$ cat src/rtl/store_unit.sv
`default_nettype none
// ============================================================================
// Module   : store_unit
// Purpose  : SB/SH/SW store engine for a word-wide data memory without byte
//            enables; narrow stores use read-modify-write over req/ack.
//            Optional alignment check: define STORE_ALIGN_CHECK_EN.
// Revision : 1.0 - initial release
// ============================================================================
module store_unit #(
    parameter int         ACK_TIMEOUT = 16,
    parameter logic [5:0] OPC_SB      = 6'h28,
    parameter logic [5:0] OPC_SH      = 6'h29,
    parameter logic [5:0] OPC_SW      = 6'h2B
) (
    input  logic        clk,
    input  logic        reset,
    input  logic        start,
    input  logic [5:0]  opcode,
    input  logic [31:0] addr,
    input  logic [31:0] store_data,
    output logic        busy,
    output logic        done,
    output logic        err,
    output logic        mem_req,
    output logic        mem_we,
    output logic [31:0] mem_addr,
    output logic [31:0] mem_wdata,
    input  logic [31:0] mem_rdata,
    input  logic        mem_ack
);

    localparam int                c_cnt_w    = $clog2(ACK_TIMEOUT + 1);
    localparam logic [c_cnt_w-1:0] c_cnt_last = c_cnt_w'(ACK_TIMEOUT - 1);

    typedef enum logic [2:0] {
        S_IDLE  = 3'd0,
        S_RD    = 3'd1,
        S_MERGE = 3'd2,
        S_WR    = 3'd3,
        S_DONE  = 3'd4
    } state_t;

    state_t               r_state;
    state_t               w_state_next;
    logic [5:0]           r_opcode;
    logic [31:0]          r_addr;
    logic [31:0]          r_data;
    logic [31:0]          r_rdata;
    logic [31:0]          r_wdata;
    logic                 r_err;
    logic [c_cnt_w-1:0]   r_cnt;

    logic                 w_is_sb;
    logic                 w_is_sh;
    logic                 w_is_sw;
    logic                 w_misalign;
    logic                 w_reject;
    logic                 w_timeout;
    logic [31:0]          w_merged;

    assign w_is_sb = (opcode == OPC_SB);
    assign w_is_sh = (opcode == OPC_SH);
    assign w_is_sw = (opcode == OPC_SW);

`ifdef STORE_ALIGN_CHECK_EN
    assign w_misalign = (w_is_sh && addr[0]) || (w_is_sw && (addr[1:0] != 2'b00));
`else
    assign w_misalign = 1'b0;
`endif

    assign w_reject  = !(w_is_sb || w_is_sh || w_is_sw) || w_misalign;
    // The limit only fires without an ack, so a last-cycle ack completes cleanly.
    assign w_timeout = !mem_ack && (r_cnt == c_cnt_last);

    assign mem_addr  = {r_addr[31:2], 2'b00};
    assign mem_wdata = r_wdata;

    always_comb begin
        w_merged = r_rdata;
        if (r_opcode == OPC_SH) begin
            if (r_addr[1])
                w_merged[31:16] = r_data[15:0];
            else
                w_merged[15:0]  = r_data[15:0];
        end else begin
            case (r_addr[1:0])
                2'd0:    w_merged[7:0]   = r_data[7:0];
                2'd1:    w_merged[15:8]  = r_data[7:0];
                2'd2:    w_merged[23:16] = r_data[7:0];
                default: w_merged[31:24] = r_data[7:0];
            endcase
        end
    end

    always_ff @(posedge clk or posedge reset) begin
        if (reset)
            r_state <= S_IDLE;
        else
            r_state <= w_state_next;
    end

    always_comb begin
        w_state_next = r_state;
        busy         = 1'b1;
        done         = 1'b0;
        err          = 1'b0;
        mem_req      = 1'b0;
        mem_we       = 1'b0;
        case (r_state)
            S_IDLE: begin
                busy = 1'b0;
                if (start) begin
                    if (w_reject)
                        w_state_next = S_DONE;
                    else if (w_is_sw)
                        w_state_next = S_WR;
                    else
                        w_state_next = S_RD;
                end
            end
            S_RD: begin
                mem_req = 1'b1;
                if (mem_ack)
                    w_state_next = S_MERGE;
                else if (w_timeout)
                    w_state_next = S_DONE;
            end
            S_MERGE: w_state_next = S_WR;
            S_WR: begin
                mem_req = 1'b1;
                mem_we  = 1'b1;
                if (mem_ack || w_timeout)
                    w_state_next = S_DONE;
            end
            S_DONE: begin
                done         = 1'b1;
                err          = r_err;
                w_state_next = S_IDLE;
            end
            default: w_state_next = S_IDLE;
        endcase
    end

    always_ff @(posedge clk or posedge reset) begin
        if (reset) begin
            r_opcode <= '0;
            r_addr   <= '0;
            r_data   <= '0;
            r_rdata  <= '0;
            r_wdata  <= '0;
            r_err    <= 1'b0;
            r_cnt    <= '0;
        end else begin
            case (r_state)
                S_IDLE: begin
                    if (start) begin
                        r_opcode <= opcode;
                        r_addr   <= addr;
                        r_data   <= store_data;
                        r_wdata  <= store_data;
                        r_err    <= w_reject;
                    end
                end
                S_RD: begin
                    if (mem_ack)
                        r_rdata <= mem_rdata;
                    else if (w_timeout)
                        r_err <= 1'b1;
                end
                S_MERGE: r_wdata <= w_merged;
                S_WR: begin
                    if (w_timeout)
                        r_err <= 1'b1;
                end
                default: ;
            endcase
            // Counter is held at zero outside the wait states, so it restarts on each entry.
            if ((r_state == S_RD) || (r_state == S_WR)) begin
                if (!mem_ack)
                    r_cnt <= r_cnt + 1'b1;
            end else begin
                r_cnt <= '0;
            end
        end
    end

endmodule
`default_nettype wire

$ cat config.mk
export PLATFORM = asap7
export DESIGN_NAME = store_unit
export DESIGN_NICKNAME = d
export VERILOG_FILES = /design/src/rtl/store_unit.sv
export SDC_FILE = /design/constraint.sdc
export NUM_CORES = 1
export LEC_CHECK = 0
export BUFFER_PORTS_ARGS = -buffer_cell BUFx2_ASAP7_75t_R
export CAP_MARGIN = 15
export CORE_ASPECT_RATIO = 1.4
export CORE_MARGIN = 2.5
export CORE_UTILIZATION = 55
export CORNER = WC
export CTS_CLUSTER_DIAMETER = 8
export DETAILED_ROUTE_END_ITERATION = 8
export GPL_TIMING_DRIVEN = 1
export HOLD_SLACK_MARGIN = 5.0
export PLACE_DENSITY_LB_ADDON = 0.15
export SLEW_MARGIN = 20
export SYNTH_ARGS = -nofsm -noshare
export SYNTH_HDL_FRONTEND = slang
export SYNTH_SLANG_ARGS = --single-unit
$ cat constraint.sdc
# times in ps, capacitances in fF
create_clock -name clk -period 1195 [get_ports clk]
set_input_delay 119.5 -clock clk [delete_from_list [all_inputs] [get_ports clk]]
set_output_delay 119.5 -clock clk [all_outputs]
set_load 3 [all_outputs]
==> metrics.txt, run 1 <==
Highest Clock Rate=1460 MHz; first-pass detailed-route iteration total=4; clk root buf=BUFx4; Cells after Synth=668; peak supply drop=2.62 mV; gr usage total=8.20%; Worst Path Max Fanout=38; Area Overhead vs Synth=20.8%; Avg Cell Area, Syn=0.145 sq um; Max Slew Vio Count=0; Comb pwr share=46.6%; Slew HR=22.3%; PD cells=4960 mW/mm^2; Worst-path clk slew=22 ps; core footprint=172 sq um; register area=48.1 sq um; Routed WL per cell=2.24 um; ys flop type=DFFASRHQNx1; startpoint types=flip-flop; Least-Margin Pin Slew=249 ps; run status=finished clean; Max Cap Viol=0; Flop pwr share=a little over a third; Initial DRC Count=150; synthesized area=97.1 sq um; final setup TNS=0 ps; Die H=approximately 21 um; sw frac=36.6%; FFs w/ async S/R, synth=100%; Seq cells post-synth=127; clock power share=17.8%; Critical Path End Type=flip-flop; minimum clock period=687 ps; CTS tree=built; antenna viol nets, final=0; setup violators final=0; CP required=1285 ps; post-CTS setup buffer count=0; largest net degree at the start of global routing=75; # hold bufs at CTS=0; RSZ-0062 raised after global routing=false; Leak Pwr=~1.1 uW; final worst-path cycle share=57.5%; multi-input logic area=between 30 and 40 sq um; die area=336 sq um; Synthesis Warnings=1; DRC viols=0; Arr. time, crit path=776 ps; Power Internal=about 370 uW; Hold Fails Final Rpt=0; most common cell after layout, fill and taps aside=BUFx2; commonest cells after routing, fill and taps aside=BUFx2, DFFASRHQNx1, TIEHIx1; via/cell ratio=6.67; routability cong.=between 0.5 and 0.6; I/O pin cnt=roughly 180; Layout Skew=8.77 ps; ANT cells=0; Unique masters post-synth=37; first-pass GRT wire length=3490 um; path type of the worst setup path=reg -> reg; NetSw=around 210 uW; # resized after CTS=0; Min-Delay Path Class=in -> reg; Core Rows=57; CTS Buf Count=17; Post-DP HPWL=1820 um; initial cell density of the core=56.4%; die width=approximately 16 um; vias in the first global route=6411; gr ovfl total=0; reg2reg setup slack=508 ps; nets=around 1000; Hold Slack=29.2 ps; Filler cells=934; share of cells above drive strength 1=42.2%; Clock Latency Late Sink=around 120 ps; routed vias=6913; clk buf depth=2; total chip power=581 uW; post-synthesis sequential area ratio=49.6%; CTS Sinks=roughly 130; total number of H-tree levels=4; final WL=2320 um; number of buffers added on ports=approximately 170
[registers in the layout, indices dropped and copies added (netlist names)]
name       count
r_cnt          5
r_data        16
r_rdata       32
mem_wdata     32
r_err          1
r_state        3
r_addr        32
r_opcode       6
[path summary, 6_finish.rpt]
check	depth (start not counted)	startpoint	end
max reg2reg	5	r_state[1]	r_addr[3]
min reg2reg	2	r_data[14]	r_data[14]
min in group asynchronous	2	reset	r_addr[27]
min	2	mem_rdata[4]	r_rdata[4]
max in group asynchronous	3	reset	r_cnt[4]
max	5	r_state[1]	r_addr[3]
[power groups by stage]
stage	logic, uW	clock network (uW)	registers, uW
after floorplan	251	0	200
after global placement	266	0	208
after detailed placement	272	0	209
after CTS	273	105	207
after global routing	285	108	209
final	271	104	207
[routing by layer]
metal,share of wire (%),track usage (%),up-vias,wire (um)
M7,0,0,-,0
M6,0,0,0,0
M5,8.0,4.37,0,185
M4,14,4.73,132,315
M3,46,15.6,497,1070
M2,32,15.9,3765,746
M1,-,-,2519,-
[layout make-up]
type                       count  area share [%]
multi-input combinational    362            32.1
clock buffer                  22            3.69
tap                          114            2.84
timing repair buffer         177            11.2
tie                          129            4.81
sequential                   127            41.1
clock inverter                10           0.771
inverter                      95            3.58
[stage by stage]
stage	instance area [sq um]	std cells	setup WS (ps)	util, %
after floorplan	103	795	473	-
after global placement	112	1002	537	65.0
after detailed placement	112	1004	517	65.1
after CTS	117	1036	512	68.1
after global routing	117	1036	481	68.1
final	117	1036	508	68.1
[worst max-delay path, cell delays in order (launching register included)]
cell	delay [ps]
DFFASRHQNx1	138
AND3x1	109
NAND2x2	156
BUFx2	144
OR2x2	65
OA21x2	32
[kinds of logic after synthesis]
group                     after synthesis  share of synthesized area [%]
and+or+nand+nor                       163                           15.4
xor gates and xnor gates                2                          0.330
DFF                                   127                           49.6
AOI/OAI and AO/OA                     197                           23.1
buffers and inverters                 177                           11.6
other                                   2                         0.0901
[synthesized netlist by cell type, types with 4 or more instances]
cell	n	area (sq um)
BUFx3	4	0.350
BUFx2	64	4.67
AO32x1	18	2.10
INVx1	95	4.16
BUFx6f	10	1.46
AOI22x1	8	1.17
OA21x2	105	10.7
OAI22x1	16	2.33
OR2x2	43	3.76
OR3x1	4	0.350
NAND2x1	78	6.82
AND3x1	16	1.40
AO22x2	6	0.875
AO21x1	27	2.36
DFFASRHQNx1	127	48.1
OR5x2	8	1.05
OA31x2	8	1.75
(Power assumes the default switching activity.)
==> run 2: changes to the inputs <==
Settings changed: CORE_UTILIZATION 55 to 50.
Clock period 1195 ps to 595 ps, I/O delays scaled along.
==> run 2 against run 1 <==
Die area is 7.2% higher; routed wire length rose by 9.4%; core utilization decreased by 0.093 points; sequential power increased by 99%; final area grew 10%; first-iteration DRC count rose by 6.7%; worst hold slack worse by 17 ps; sequential share of layout area is 3.8 points lower; clock skew is 0.81 ps lower; setup slack lost 470 ps; sequential cell count did not move; largest cell class unchanged.
==> metrics.txt, run 2 (same netlist as run 1, synthesis figures left out) <==
CTS tree=built; Worst-path clk slew=23 ps; Min-Delay Path Class=in -> reg; commonest cells after routing, fill and taps aside=BUFx2, DFFASRHQNx1, TIEHIx1; worst r2r dst=mem_wdata[4]; post-CTS setup buffer count=0; RSZ-0062 raised after global routing=false; path type of the worst setup path=reg -> out; Die H=21.5 um; startpoint types=flip-flop; die width=about 17 um; Least-Margin Pin Slew=238 ps; core footprint=about 190 sq um; Worst Path Max Fanout=11; Highest Clock Rate=1780 MHz; Area Overhead vs Synth=33.1%; setup violators final=0; Leak Pwr=1.23 uW; minimum clock period=560 ps; Layout Skew=7.96 ps; reg2reg setup slack=94 ps; first-pass GRT wire length=3860 um; worst r2r path cells=5; multi-input logic area=around 38 sq um; antenna viol nets, final=0; share of cells above drive strength 1=50.4%; first-pass detailed-route iteration total=4; clk buf depth=2; CTS Sinks=127; clk root buf=BUFx4; initial cell density of the core=around 51%; gr ovfl total=0; Max Cap Viol=0; ANT cells=0; final worst-path cycle share=a little over nine tenths; Clock Latency Late Sink=124 ps; CTS Buf Count=17; gr usage total=8.40%; worst setup slack after layout=34.5 ps; worst hold start=store_data[19]; most common cell after layout, fill and taps aside=BUFx2; Hold Path Depth=4; Place WS=approximately 100 ps; vias in the first global route=a little over 7000; DRC viols=0; die area=approximately 360 sq um; register area=48.1 sq um; WHS Endpoint=mem_wdata[19]; CP required=536 ps; via/cell ratio=approximately 6.3; run status=finished clean; final WL=about 2500 um; I/O pin cnt=175; Routed WL per cell=2.13 um; number of buffers added on ports=172; total number of H-tree levels=4; peak supply drop=2.78 mV; final setup TNS=0 ps; nets=between 1000 and 1500; Post-DP HPWL=about 1900 um; Critical Path End Type=output port; Max Slew Vio Count=0; routability cong.=0.576; Filler cells=~980; routed vias=approximately 7600; Arr. time, crit path=about 500 ps; r2r startpoint=r_state[2]; PD cells=roughly 9200 mW/mm^2; total chip power=1180 uW; largest net degree at the start of global routing=slightly below 90; Initial DRC Count=160; Hold Fails Final Rpt=0; Core Rows=60; Slew HR=25.7%
==> run 2: cell types whose count changed in the layout (fill, tap and decap cells not counted) <==
cell     previous run  this run
INVx4               6         4
INVx5               2         5
BUFx6f              1         6
BUFx2             173       321
INVx3               2         3
BUFx8               2         1
BUFx10             19        18
BUFx3               1         0
BUFx16f             0         2
INVx6               1         0
==> run 2: routing by layer <==
| metal | wire, um | vias up | track usage (%) | part of all wire, % |
|---|---|---|---|---|
| M2 | 846 | 4111 | 16.5 | 33 |
| M6 | 0 | 0 | 0 | 0 |
| M7 | 0 | - | 0 | 0 |
| M5 | 149 | 0 | 3.46 | 5.9 |
| M4 | 314 | 106 | 4.17 | 12 |
| M1 | - | 2825 | - | - |
| M3 | 1230 | 514 | 17.1 | 48 |
==> run 2: worst max-delay path, cell delays in order, from the launching register on <==
cell,delay [ps]
DFFASRHQNx1,133
AND3x1,104
BUFx2,76
INVx1,22
BUFx2,40
==> run 2: worst max path at each step <==
stage	from	end	slack [ps]	depth (start not counted)
final	r_state[2]	busy	35	4
after global routing	r_state[2]	busy	14	4
after CTS	r_state[2]	busy	32	4
after detailed placement	r_state[2]	mem_wdata[4]	105	5
after global placement	r_state[2]	mem_wdata[4]	114	5
after floorplan	r_opcode[5]	mem_wdata[0]	189	7
==> run 2: report_power, final <==
group	leakage (uW)	switching (uW)	total [uW]	internal, uW
combinational	0.797	289	571	280
clock	0.0982	84.4	201	117
sequential	0.331	64.2	411	346
==> run 2: timing repair <==
item                                    4_1_cts  5_1_grt
resized for setup                             0        0
endpoints found under the setup margin        0        0
hold buffers                                140        3
hold endpoints to repair                    135       16
==> run 2: final cells by class <==
cell class	count	area share [%]
clock inverters	11	0.756
multi-input cells	362	29.1
tie cells	129	4.37
well taps	120	2.71
inverters	95	3.26
flip-flops and latches	127	37.3
repair buffers	330	19.4
clock buffers	21	3.11
==> run 2: through the flow <==
step / hold WS [ps] / std cells / utilization (%) / cell area, sq um
final: 12.5 / 1195 / 68.1 / 129
after global routing: 6.94 / 1195 / 68.1 / 129
after CTS: 8.05 / 1190 / 67.6 / 128
after detailed placement: 100 / 1018 / 59.6 / 113
after global placement: 99.9 / 1018 / 59.6 / 113
after floorplan: 74.0 / 795 / - / 103
